`config.mk`:
```
export PLATFORM = asap7
export DESIGN_NAME = dmem_arbiter
export DESIGN_NICKNAME = d
export VERILOG_FILES = /design/src/rtl/dmem_arbiter_pkg.sv /design/src/rtl/arb_req_mux.sv /design/src/rtl/dmem_arbiter.sv
export SDC_FILE = /design/constraint.sdc
export NUM_CORES = 1
export LEC_CHECK = 0
export ABC_AREA = 1
export ABC_CLOCK_PERIOD_IN_PS = 250
export BUFFER_PORTS_ARGS = -buffer_cell BUFx3_ASAP7_75t_R
export CORE_MARGIN = 2.5
export CORE_UTILIZATION = 30
export CORNER = TC
export DETAILED_ROUTE_END_ITERATION = 12
export PLACE_DENSITY_LB_ADDON = 0.25
export SETUP_SLACK_MARGIN = 5.0
export SLEW_MARGIN = 15
export SYNTH_ARGS = -nofsm -noshare
export SYNTH_HDL_FRONTEND = slang
export SYNTH_SLANG_ARGS = --single-unit
```
`constraint.sdc`:
```
# times in ps, capacitances in fF
create_clock -name clock -period 250 [get_ports clock]
set_input_delay 12.5 -clock clock [delete_from_list [all_inputs] [get_ports clock]]
set_output_delay 12.5 -clock clock [all_outputs]
set_load 0.5 [all_outputs]
```
`src/rtl/dmem_arbiter_pkg.sv`:
```
// Shared definitions for the data-memory arbiter: FSM states and dmem access-size codes.
package dmem_arbiter_pkg;

    typedef enum logic {
        ST_ARB   = 1'b0,
        ST_BURST = 1'b1
    } arb_state_t;

    // Same codes the load/store muxes and dmem already use.
    localparam logic [1:0] DSIZE_BYTE = 2'd0;
    localparam logic [1:0] DSIZE_HALF = 2'd1;
    localparam logic [1:0] DSIZE_WORD = 2'd3;

endpackage

```
`src/rtl/arb_req_mux.sv`:
```
// Two-way selection of the requester signals onto the dmem port, gated by the grants.
module arb_req_mux (
    input  logic        cpu_gnt,
    input  logic        cpu_we,
    input  logic [1:0]  cpu_dsize,
    input  logic [31:0] cpu_addr,
    input  logic [31:0] cpu_wdata,
    input  logic        dma_gnt,
    input  logic        dma_we,
    input  logic [1:0]  dma_dsize,
    input  logic [31:0] dma_addr,
    input  logic [31:0] dma_wdata,
    output logic        mem_we,
    output logic [1:0]  mem_dsize,
    output logic [31:0] mem_addr,
    output logic [31:0] mem_wdata
);

    // CPU signals are the idle default; the write enable is what keeps an idle port harmless.
    always_comb begin
        mem_dsize = dma_gnt ? dma_dsize : cpu_dsize;
        mem_addr  = dma_gnt ? dma_addr  : cpu_addr;
        mem_wdata = dma_gnt ? dma_wdata : cpu_wdata;
        mem_we    = (cpu_gnt & cpu_we) | (dma_gnt & dma_we);
    end

endmodule

```
`src/rtl/dmem_arbiter.sv`:
```
// Shares the single-cycle dmem port between the CPU and a DMA requester, with a starvation
// guard for DMA and bounded locked bursts.
module dmem_arbiter
    import dmem_arbiter_pkg::*;
#(
    parameter int unsigned MAX_BURST    = 8,
    parameter int unsigned STARVE_LIMIT = 4
) (
    input  logic        clock,
    input  logic        reset,
    input  logic        cpu_req,
    input  logic        cpu_we,
    input  logic [1:0]  cpu_dsize,
    input  logic [31:0] cpu_addr,
    input  logic [31:0] cpu_wdata,
    output logic        cpu_gnt,
    output logic [31:0] cpu_rdata,
    input  logic        dma_req,
    input  logic        dma_lock,
    input  logic        dma_we,
    input  logic [1:0]  dma_dsize,
    input  logic [31:0] dma_addr,
    input  logic [31:0] dma_wdata,
    output logic        dma_gnt,
    output logic [31:0] dma_rdata,
    output logic        mem_we,
    output logic [1:0]  mem_dsize,
    output logic [31:0] mem_addr,
    output logic [31:0] mem_wdata,
    input  logic [31:0] mem_rdata,
    output logic        cpu_stall,
    output logic        dma_burst
);

    localparam int unsigned BW = $clog2(MAX_BURST + 1);
    localparam int unsigned SW = $clog2(STARVE_LIMIT + 1);
    localparam logic [BW-1:0] BEAT_MAX   = BW'(MAX_BURST);
    localparam logic [SW-1:0] STARVE_MAX = SW'(STARVE_LIMIT);

    arb_state_t    state;
    logic [BW-1:0] beat_cnt;
    logic [SW-1:0] starve_cnt;

    // Grants are forced low while reset is held, not just after it is sampled.
    always_comb begin
        cpu_gnt = 1'b0;
        dma_gnt = 1'b0;
        if (!reset) begin
            case (state)
                ST_ARB: begin
                    if (dma_req && (starve_cnt == STARVE_MAX)) begin
                        dma_gnt = 1'b1;
                    end else if (cpu_req) begin
                        cpu_gnt = 1'b1;
                    end else if (dma_req) begin
                        dma_gnt = 1'b1;
                    end
                end
                ST_BURST: dma_gnt = dma_req;
                default: ;
            endcase
        end
    end

    always_ff @(posedge clock or posedge reset) begin
        if (reset) begin
            state      <= ST_ARB;
            beat_cnt   <= '0;
            starve_cnt <= '0;
            dma_burst  <= 1'b0;
        end else begin
            if (dma_gnt) begin
                starve_cnt <= '0;
            end else if (dma_req && (starve_cnt != STARVE_MAX)) begin
                starve_cnt <= starve_cnt + 1'b1;
            end

            case (state)
                ST_ARB: begin
                    if (dma_gnt && dma_lock) begin
                        state     <= ST_BURST;
                        beat_cnt  <= BW'(1);
                        dma_burst <= 1'b1;
                    end
                end
                ST_BURST: begin
                    if (!dma_req || !dma_lock || ((beat_cnt + 1'b1) == BEAT_MAX)) begin
                        state     <= ST_ARB;
                        beat_cnt  <= '0;
                        dma_burst <= 1'b0;
                    end else begin
                        beat_cnt <= beat_cnt + 1'b1;
                    end
                end
                default: begin
                    state     <= ST_ARB;
                    beat_cnt  <= '0;
                    dma_burst <= 1'b0;
                end
            endcase
        end
    end

    arb_req_mux u_mux (
        .cpu_gnt   (cpu_gnt),
        .cpu_we    (cpu_we),
        .cpu_dsize (cpu_dsize),
        .cpu_addr  (cpu_addr),
        .cpu_wdata (cpu_wdata),
        .dma_gnt   (dma_gnt),
        .dma_we    (dma_we),
        .dma_dsize (dma_dsize),
        .dma_addr  (dma_addr),
        .dma_wdata (dma_wdata),
        .mem_we    (mem_we),
        .mem_dsize (mem_dsize),
        .mem_addr  (mem_addr),
        .mem_wdata (mem_wdata)
    );

    assign cpu_rdata = mem_rdata;
    assign dma_rdata = mem_rdata;
    assign cpu_stall = cpu_req & ~cpu_gnt;

endmodule

```
==> metrics.txt, run 1 <==
relative area change from synthesis to final layout 77.4%; number of global-route vias before repair 2954; worst vdd ir approximately 2.0 mV; violated checks negative setup slack; number of vias per cell about 6; Setup Crit Path Kind flop to output port; min Tclk post-route 288 ps; number of nets with antenna violations after detailed routing 0; Min-Delay Path Class primary input to asynchronous set/reset pin; Cell Pwr Density 8670 mW/mm^2; Clock Latency Late Sink 40 ps; synthesized flop and latch total 9; Tot GR Track Use under 10%; count of synthesis-stage warnings from yosys 1; startpoint class of the critical path flop; effective utilization at floorplan 31.1%; Final GP Congestion about 0.52; Data required, critical path between 200 and 250 ps; instance count after placement with tap cells included approximately 500; result of the run finished, violations left; arrival time at the worst endpoint roughly 280 ps; post-layout instance area between 40 and 50 um^2; Residual DRC 0; Total Nets Final about 630; sequential fraction of the synthesis area around 13%; violation count after the first detailed-routing iteration 60; port buffer count around 210; share of final-layout standard cells stronger than drive strength 1 between 70 and 80%; pin count of the biggest net entering global routing 25; H-Tree Depth 1; antenna diode count 0; largest clock skew in the final design about 3.4 ps; vias after detailed routing approximately 3100; overall overflow remaining after global route 0; Finished Core Util 55.2%; Total Power Consumption about 0.4 mW; list of cells traversed by the critical path NAND2x2 > NOR2x2 > OAI21x1 > BUFx6f > BUFx12f > AND2x2 > AO21x1 > BUFx3; critical path peak fanout 15; clock tree from TritonCTS done; most common cell after layout, fill and taps aside BUFx3_ASAP7_75t_R; RSZ-0062 raised after global routing true; fin crit share 115%; Worst Setup End Kind output port; cell with the biggest individual delay on the critical path DFFASRHQNx1_ASAP7_75t_R; number of top-level pins 306; count of cells along the worst register-to-register path 9; core region area about 86 um^2; DP Area roughly 42 um^2; number of distinct library cell variants in the gate-level netlist after synthesis 24; number of clock buffers inserted by TritonCTS 3; Static Leakage 48.0 nW; x dimension of the die between 10 and 15 um; root buffer cell BUFx2_ASAP7_75t_R; maximum count of clock buffers along a single path 2; clock-pin transition on the worst setup and hold timing paths 21 ps; total die area between 200 and 250 um^2; transition time of the tightest slew-check pin between 70 and 80 ps; maximum capacitance violations 0; number of hold-slack violations in the final timing report 0; Worst R2R End beat_cnt[0]$_DFFE_PP0P_; floorplan die height around 14 um; final wirelength 1460 um; worst reg2reg startpoint starve_cnt[2]$_DFFE_PP0P_; routed length per placed instance between 2 and 3 um; Register-to-Register Setup Slack -22 ps; cells after synthesis 280; clk sinks 9; final setup vio count between 70 and 80; Max Fclk between 3 and 4 GHz; number of standard-cell rows in the floorplan 34; pre-CTS setup slack between 3 and 4 ps; fin worst setup slack -37.9 ps; number of pins with negative max-slew slack in the final report 0; commonest non-fill, non-tap cells in the layout 222 x BUFx3_ASAP7_75t_R, 70 x AO21x1_ASAP7_75t_R, 51 x AND2x2_ASAP7_75t_R; number of standard cells in the final layout excluding fillers about 520; Mean Syn Cell Area roughly 0.095 um^2; max_slew headroom about 75%; delay of the slowest critical-path stage about 71 ps; estimated wirelength of the detail-placed design about 1200 um; summed instance area of the synthesized netlist between 20 and 30 um^2; first-pass GRT wire length roughly 2000 um; First-pass DRT Iterations 2
## repair_timing
item,4_1_cts,5_1_grt
endpoints found under the hold margin,9,0
pin swaps,12,8
resized for setup,40,11
hold buffers,1,0
gates cloned,6,1
setup buffers,13,4
setup endpoints to repair,68,78
## worst max path at each step
stage	endpoint	startpoint
after floorplan	beat_cnt[2]$_DFFE_PP0P_	starve_cnt[0]$_DFFE_PP0P_
after global placement	mem_wdata[12]	starve_cnt[1]$_DFFE_PP0P_
after detailed placement	mem_wdata[18]	starve_cnt[1]$_DFFE_PP0P_
after CTS	mem_addr[8]	starve_cnt[2]$_DFFE_PP0P_
after global routing	mem_addr[8]	starve_cnt[0]$_DFFE_PP0P_
final	mem_addr[8]	starve_cnt[0]$_DFFE_PP0P_
## metrics by stage
stage	TNS, ps	hold WS (ps)
6_report	-2421	6.49
5_1_grt	-3188	6.47
4_1_cts	-2524	6.92
3_5_place_dp	0	25.0
3_3_place_gp	0	25.0
2_1_floorplan	-10.5	10.1
## where the power goes
group,switching [mW],total [mW],internal [mW]
clock network,0.0156,0.0318,0.0162
logic,0.114,0.318,0.204
registers,0.0106,0.0606,0.0500
## registers in the layout, summed over array words and instances, names as in the netlist
signal	cells
starve_cnt	3
state	1
beat_cnt	4
dma_burst	1
## cell type report
class / count / area [um^2]
tie: 9 / 0.394
sequential: 9 / 3.41
multi-input combinational: 178 / 17.7
fill: 489 / 38.4
tap: 68 / 1.98
timing repair buffer: 241 / 22.9
inverter: 14 / 0.656
clock buffer: 4 / 0.292
## routing by layer
layer	up-vias	GRT usage, %	routed length, um
M7	-	0	0
M6	0	0.868	14
M5	36	6.76	226
M4	167	6.58	262
M3	279	12.4	523
M2	1476	13.1	431
M1	1179	-	-
## cell usage after synthesis, drive strengths merged
library cell / number / area [um^2]
AND2: 69 / 6.04
AOI21: 4 / 0.467
AND4: 1 / 0.102
OR3: 2 / 0.175
NOR3: 1 / 0.160
INV: 14 / 0.656
NAND2: 13 / 1.31
DFFASRHQN: 9 / 3.41
XNOR2: 1 / 0.160
BUF: 78 / 5.92
TIEHI: 1 / 0.0437
AOI211: 1 / 0.175
AO21: 70 / 6.12
NOR2: 5 / 0.496
OAI21: 7 / 0.816
OA31: 1 / 0.219
OR2: 1 / 0.0875
NAND3: 2 / 0.321
## cell families after synthesis
family	synth area share, %
buffers and inverters	24.6
flip-flops	12.8
XOR/XNOR	0.601
AND/OR/NAND/NOR	32.6
AO/OA/AOI/OAI	29.2
other	0.164
## critical path, delay by kind of cell (launching register included)
family / cells / cell delay [ps]
AND/OR/NAND/NOR: 3 / 58
flip-flops: 1 / 71
buffers and inverters: 3 / 67
AO/OA/AOI/OAI: 2 / 37
No activity file was read; power rests on OpenSTA's default activity.
==> run 2, diff against run 1 <==
- CORE_UTILIZATION: 30 -> 35
- SYNTH_HIERARCHICAL: unset -> 1
- SYNTH_MINIMUM_KEEP_SIZE: unset -> 0
==> metrics.txt, run 2 <==
Residual DRC 0; Clk pwr share under 10%; Setup Crit Path Kind flop to output port; Static Leakage between 50 and 60 nW; sequential fraction of the synthesis area 8.86%; Clock Latency Late Sink 39 ps; count of cells along the worst register-to-register path 7; clock tree from TritonCTS done; fin worst setup slack -46.9 ps; violation count after the first detailed-routing iteration 40; first-pass GRT wire length a little over 2000 um; worst vdd ir about 2.2 mV; most common cell after layout, fill and taps aside BUFx3_ASAP7_75t_R; power share of the combinational group between 70 and 80%; Total Nets Final 680; clock-pin transition on the worst setup and hold timing paths between 15 and 20 ps; reported net switching power between 0.15 and 0.2 mW; instance count after placement with tap cells included between 500 and 600; fin crit share 119%; pin count of the biggest net entering global routing 22; count of synthesis-stage warnings from yosys 33; Finished Core Util ~52%; cells taking the most area after synthesis NAND2x2_ASAP7_75t_R 31%, NAND2x1_ASAP7_75t_R 30%, BUFx2_ASAP7_75t_R 12%, DFFASRHQNx1_ASAP7_75t_R 8.9%, BUFx12f_ASAP7_75t_R 4.1%; summed instance area of the synthesized netlist ~39 um^2; number of distinct library cell variants in the gate-level netlist after synthesis 25; result of the run finished, violations left; number of top-level pins just over 300; worst setup path startpoint starve_cnt[0]$_DFFE_PP0P_; number of hold-slack violations in the final timing report 0; floorplan die height 15.5 um; maximum count of clock buffers along a single path 2; number of global-route vias before repair 3337; port buffer count ~210; top flop regs beat_cnt: 4 flops, starve_cnt: 3 flops; adder-cell share of the synthesized area 0%; most frequently used cell type in the post-synthesis netlist NAND2x1_ASAP7_75t_R; list of cells traversed by the critical path NAND2x2 > NOR2x2 > OAI21x1 > INVx4 > INVx8 > BUFx12f > NAND2x1 > NAND2x1 > BUFx3; synthesized-area fraction occupied by and/or/nand/nor cells between 60 and 70%; min Tclk post-route between 200 and 300 ps; worst reg2reg startpoint starve_cnt[0]$_DFFE_PP0P_; most frequent cells after synthesis 131 x NAND2x1_ASAP7_75t_R, 82 x NAND2x2_ASAP7_75t_R, 66 x BUFx2_ASAP7_75t_R, 10 x OAI21x1_ASAP7_75t_R; share of the synthesized area in compound gates (AO/OA/AOI/OAI) 5.19%; Min-Delay Path Depth 3; RSZ-0062 raised after global routing true; Max Fclk about 3.4 GHz; most used flip-flop cell after synthesis DFFASRHQNx1_ASAP7_75t_R; cell with the biggest individual delay on the critical path DFFASRHQNx1_ASAP7_75t_R; maximum capacitance violations 0; Final GP Congestion 0.518; violated checks negative setup slack; max_slew headroom roughly 80%; Cell Pwr Density about 7500 mW/mm^2; Mean Syn Cell Area 0.111 um^2; x dimension of the die 15.5 um; Worst Setup End Kind output port; final setup vio count slightly below 70; max FFs per register 4; startpoint class of the critical path flop; cells after synthesis around 350; number of nets with antenna violations after detailed routing 0; Biggest register beat_cnt; worst hold path startpoint dma_lock; dominant combinational cell family by area after synthesis simple AND/OR/NAND/NOR gates; clk sinks 9; antenna diode count 0; vias after detailed routing between 3000 and 4000; Sequential Power Share around 15%; transition time of the tightest slew-check pin about 57 ps; number of standard cells in the final layout excluding fillers approximately 580; total die area about 240 um^2; relative area change from synthesis to final layout 45.2%; commonest non-fill, non-tap cells in the layout 216 x BUFx3_ASAP7_75t_R, 125 x NAND2x1_ASAP7_75t_R, 88 x NAND2x2_ASAP7_75t_R; switching part of the total power 41.9%; Tot GR Track Use under 10%; number of pins with negative max-slew slack in the final report 0; synthesized-area fraction occupied by xor and xnor cells less than 1%; share of final-layout standard cells stronger than drive strength 1 65.9%; Data required, critical path ~240 ps; overall overflow remaining after global route 0; critical path peak fanout 12; fraction of post-synthesis cell area in the top cell type by area between 30% and 40%; core region area around 110 um^2; Min-Delay Path Class primary input to flop; root buffer cell BUFx2_ASAP7_75t_R; fraction of synthesis flops using an asynchronous set or reset pin 100%; number of standard-cell rows in the floorplan 38; First-pass DRT Iterations 4; internal power roughly 0.24 mW; estimated wirelength of the detail-placed design about 1300 um; delay of the slowest critical-path stage approximately 70 ps; cell repeated most along the worst path NAND2x1_ASAP7_75t_R; effective utilization at floorplan 36.0%; cell accounting for the most synthesized area NAND2x2_ASAP7_75t_R; routed length per placed instance 2.40 um; arrival time at the worst endpoint between 200 and 300 ps; synthesized flop and latch total 9; number of clock buffers inserted by TritonCTS 3; largest clock skew in the final design between 2 and 3 ps; H-Tree Depth 1; final wirelength 1400 um; number of vias per cell about 5.6
run 2: cell types whose count changed in the layout (fill, tap and decap cells not counted), moves of 6 or more:
| cell | change |
|---|---|
| BUFx3_ASAP7_75t_R | -6 |
| NAND2x2_ASAP7_75t_R | +85 |
| NAND2x1_ASAP7_75t_R | +115 |
| AND2x4_ASAP7_75t_R | -15 |
| AO21x1_ASAP7_75t_R | -68 |
| BUFx6f_ASAP7_75t_R | -7 |
| AND2x2_ASAP7_75t_R | -50 |
run 2: metal layers:
layer	vias up	GRT usage [%]	routed length, um
M6	0	1.27	26
M5	58	5.61	221
M7	-	0	0
M2	1492	12.5	448
M4	169	5.19	220
M1	1282	-	-
M3	244	10.2	483
run 2: path summary, 6_finish.rpt:
kind / end / slack [ps]
max in group asynchronous: dma_burst$_DFFE_PP0P_ / 217
worst max register to register: starve_cnt[2]$_DFFE_PP0P_ / 18
worst min register to register: beat_cnt[3]$_DFFE_PP0P_ / 58
worst max-delay path: mem_addr[17] / -47
worst min-delay path: dma_burst$_DFFE_PP0P_ / 2
min in group asynchronous: beat_cnt[2]$_DFFE_PP0P_ / 14
run 2: cells by family (layout without fill, tap and decap cells):
kind of cell / count (synthesis) / in the layout
AO/OA/AOI/OAI: 17 / 17
XOR/XNOR: 1 / 1
buffers and inverters: 93 / 246
flip-flops: 9 / 9
other: 1 / 9
AND/OR/NAND/NOR: 226 / 226
run 2: layout make-up:
cell class,instances,area (um^2)
Sequential cell,9,3.41
Tap cell,76,2.22
Timing Repair Buffer,230,21.5
Clock buffer,4,0.292
Fill cell,604,51.0
Multi-Input combinational cell,244,27.4
Tie cell,9,0.394
Inverter,12,0.685
run 2: repair_timing:
| item | 4_1_cts | 5_1_grt |
|---|---|---|
| hold endpoints to repair | 9 | 0 |
| hold buffers | 1 | 0 |
| pin swaps | 5 | 3 |
| endpoints found under the setup margin | 68 | 70 |
| resized for setup | 20 | 8 |
| setup buffers | 1 | 1 |
| cloned | 2 | 0 |
run 2: stage by stage:
stage | instance area, um^2 | total power [mW] | hold WS (ps) | TNS [ps] | worst slack, ps
6_report | 55.9 | 0.419 | 2.16 | -2939 | -46.9
2_1_floorplan | 38.9 | 0.264 | 12.4 | -1334 | -25.6
5_1_grt | 55.9 | 0.440 | 0.919 | -3844 | -61.1
3_3_place_gp | 53.8 | 0.375 | 25.0 | -1.91 | -1.02
4_1_cts | 55.5 | 0.421 | 1.13 | -2974 | -46.7
3_5_place_dp | 53.8 | 0.379 | 25.0 | -110 | -5.65
run 2: power groups by stage:
| stage | registers [mW] | clock network, mW | logic (mW) |
|---|---|---|---|
| 2_1_floorplan | 0.0637 | 0 | 0.201 |
| 3_3_place_gp | 0.0634 | 0 | 0.312 |
| 3_5_place_dp | 0.0636 | 0 | 0.315 |
| 4_1_cts | 0.0626 | 0.0318 | 0.327 |
| 5_1_grt | 0.0635 | 0.0337 | 0.343 |
| 6_report | 0.0626 | 0.0314 | 0.325 |
run 2: critical path, delay by kind of cell (launching register included):
kind                   cells  cell delay [ps]
AOI/OAI and AO/OA          1               24
buffers and inverters      4               86
DFF                        1               70
and+or+nand+nor            4               59
==> run 3, diff against run 2 <==
- ABC_CLOCK_PERIOD_IN_PS: 250 -> 320
- CORE_UTILIZATION: 35 -> 39
- clock period: 250 -> 320 ps (I/O delays scaled with it)
==> metrics.txt, run 3 (synthesis gave the netlist of run 2 again) <==
count of cells along the worst register-to-register path 7; Min-Delay Path Class primary input to flop; critical path peak fanout 16; pin count of the biggest net entering global routing 50; final wirelength between 1000 and 1500 um; maximum count of clock buffers along a single path 2; clk sinks 9; x dimension of the die roughly 15 um; vias after detailed routing 3256; fin worst setup slack between 1 and 1.5 ps; floorplan die height 14.9 um; relative area change from synthesis to final layout 44.9%; max FFs per register 4; clock tree from TritonCTS done; number of global-route vias before repair around 3300; root buffer cell BUFx2_ASAP7_75t_R; Final GP Congestion 0.542; overall overflow remaining after global route 0; number of standard-cell rows in the floorplan 36; Data required, critical path 304 ps; Biggest register beat_cnt; result of the run finished clean; commonest non-fill, non-tap cells in the layout 220 x BUFx3_ASAP7_75t_R, 118 x NAND2x1_ASAP7_75t_R, 95 x NAND2x2_ASAP7_75t_R; cell family contributing the most delay on the critical path buffers and inverters; startpoint class of the critical path flop; share of final-layout standard cells stronger than drive strength 1 67.3%; Clock Latency Late Sink around 39 ps; Max Fclk between 3 and 4 GHz; arrival time at the worst endpoint 303 ps; clock-pin transition on the worst setup and hold timing paths 19 ps; number of clock buffers inserted by TritonCTS 3; final setup vio count 0; worst vdd ir between 1.5 and 2 mV; effective utilization at floorplan about 40%; estimated wirelength of the detail-placed design about 1200 um; Tot GR Track Use about 7.0%; cell with the biggest individual delay on the critical path DFFASRHQNx1_ASAP7_75t_R; port buffer count around 210; max_slew headroom 73.2%; core region area approximately 96 um^2; worst hold path startpoint dma_lock; number of vias per cell between 5 and 6; H-Tree Depth 1; pre-CTS setup slack 21.4 ps; number of pins with negative max-slew slack in the final report 0; RSZ-0062 raised after global routing true; Residual DRC 0; worst reg2reg startpoint starve_cnt[1]$_DFFE_PP0P_; maximum capacitance violations 0; worst min-delay path endpoint beat_cnt[0]$_DFFE_PP0P_; cell repeated most along the worst path NAND2x2_ASAP7_75t_R; most common cell after layout, fill and taps aside BUFx3_ASAP7_75t_R; cell count along the critical path 9; transition time of the tightest slew-check pin approximately 86 ps; Static Leakage 50.1 nW; Cell Pwr Density 5890 mW/mm^2; count of filler cells inserted in the layout 518; Fin Hold WS 4.28 ps; violation count after the first detailed-routing iteration 41; delay of the slowest critical-path stage ~70 ps; Min-Delay Path Depth 3; Worst R2R End starve_cnt[2]$_DFFE_PP0P_; Register-to-Register Setup Slack 64 ps; total die area 223 um^2; first-pass GRT wire length 1950 um; Worst Path Buf+Inv 4; number of top-level pins roughly 300; fin crit share 99.6%; largest clock skew in the final design between 2 and 2.5 ps; antenna diode count 0; Total Nets Final between 600 and 700; number of nets with antenna violations after detailed routing 0; routed length per placed instance roughly 2.4 um; list of cells traversed by the critical path NAND2x2 > NOR2x2 > OAI21x1 > INVx4 > INVx8 > BUFx10 > NAND2x2 > NAND2x2 > BUFx3; Setup Crit Path Kind flop to output port; min Tclk post-route 319 ps; Worst Setup End Kind output port; top flop regs beat_cnt: 4 flops, starve_cnt: 3 flops; number of hold-slack violations in the final timing report 0; First-pass DRT Iterations 2
-- run 3: cell types whose count changed in the layout (fill, tap and decap cells not counted), sizes merged --
cell / change
BUF: -1
INV: +1
-- run 3: repair_timing --
action | in CTS | in global routing
setup buffers | 2 | 5
cloned | 0 | 3
endpoints found under the hold margin | 9 | 0
setup endpoints to repair | 66 | 66
pin swaps | 0 | 4
hold buffers | 1 | 0
resized for setup | 6 | 23
-- run 3: worst register-to-register path: cells and delay by family, from the launching register on --
kind                   cells  stage delay [ps]
buffers and inverters      2               65
AO/OA/AOI/OAI              1               25
AND/OR/NAND/NOR            4               78
flip-flops                 1               71
-- run 3: metal layers --
| layer | up-vias | GRT usage (%) | wire (um) |
|---|---|---|---|
| M7 | - | 0 | 0 |
| M3 | 267 | 10.5 | 484 |
| M5 | 61 | 5.34 | 192 |
| M4 | 160 | 5.14 | 202 |
| M6 | 2 | 1.53 | 30 |
| M1 | 1282 | - | - |
| M2 | 1484 | 13.1 | 463 |
-- run 3: worst max-delay path by stage --
stage | start | endpoint | slack (ps)
2_1_floorplan | starve_cnt[1]$_DFFE_PP0P_ | mem_addr[22] | 41
3_3_place_gp | starve_cnt[0]$_DFFE_PP0P_ | mem_addr[1] | 31
3_5_place_dp | starve_cnt[0]$_DFFE_PP0P_ | mem_addr[1] | 21
4_1_cts | starve_cnt[0]$_DFFE_PP0P_ | mem_addr[1] | 1
5_1_grt | starve_cnt[1]$_DFFE_PP0P_ | mem_wdata[30] | -7
6_report | starve_cnt[1]$_DFFE_PP0P_ | mem_wdata[3] | 1
-- run 3: area by class of cell --
class / instances / area, um^2 / share of cell area (%)
tie: 9 / 0.394 / 0.705
multi-input combinational: 244 / 27.8 / 49.7
clock buffer: 4 / 0.292 / 0.522
inverter: 12 / 0.685 / 1.23
tap: 72 / 2.10 / 3.76
timing repair inverter: 1 / 0.0875 / 0.157
sequential: 9 / 3.41 / 6.11
timing repair buffer: 229 / 21.1 / 37.8
-- run 3: power breakdown --
group | switching, mW | internal, mW
clock network | 0.0121 | 0.0126
registers | 0.0104 | 0.0387
logic | 0.116 | 0.139
total | 0.139 | 0.190
-- run 3: metrics by stage --
step                      power [mW]  TNS, ps  area [um^2]  utilization [%]  cells
after floorplan                0.207        0         38.9                -    355
after global placement         0.288        0         52.9             55.1    565
after detailed placement       0.290        0         52.9             55.1    565
after CTS                      0.319        0         53.7             55.9    572
after global routing           0.344     -173         55.8             58.1    580
final                          0.329        0         55.8             58.1    580
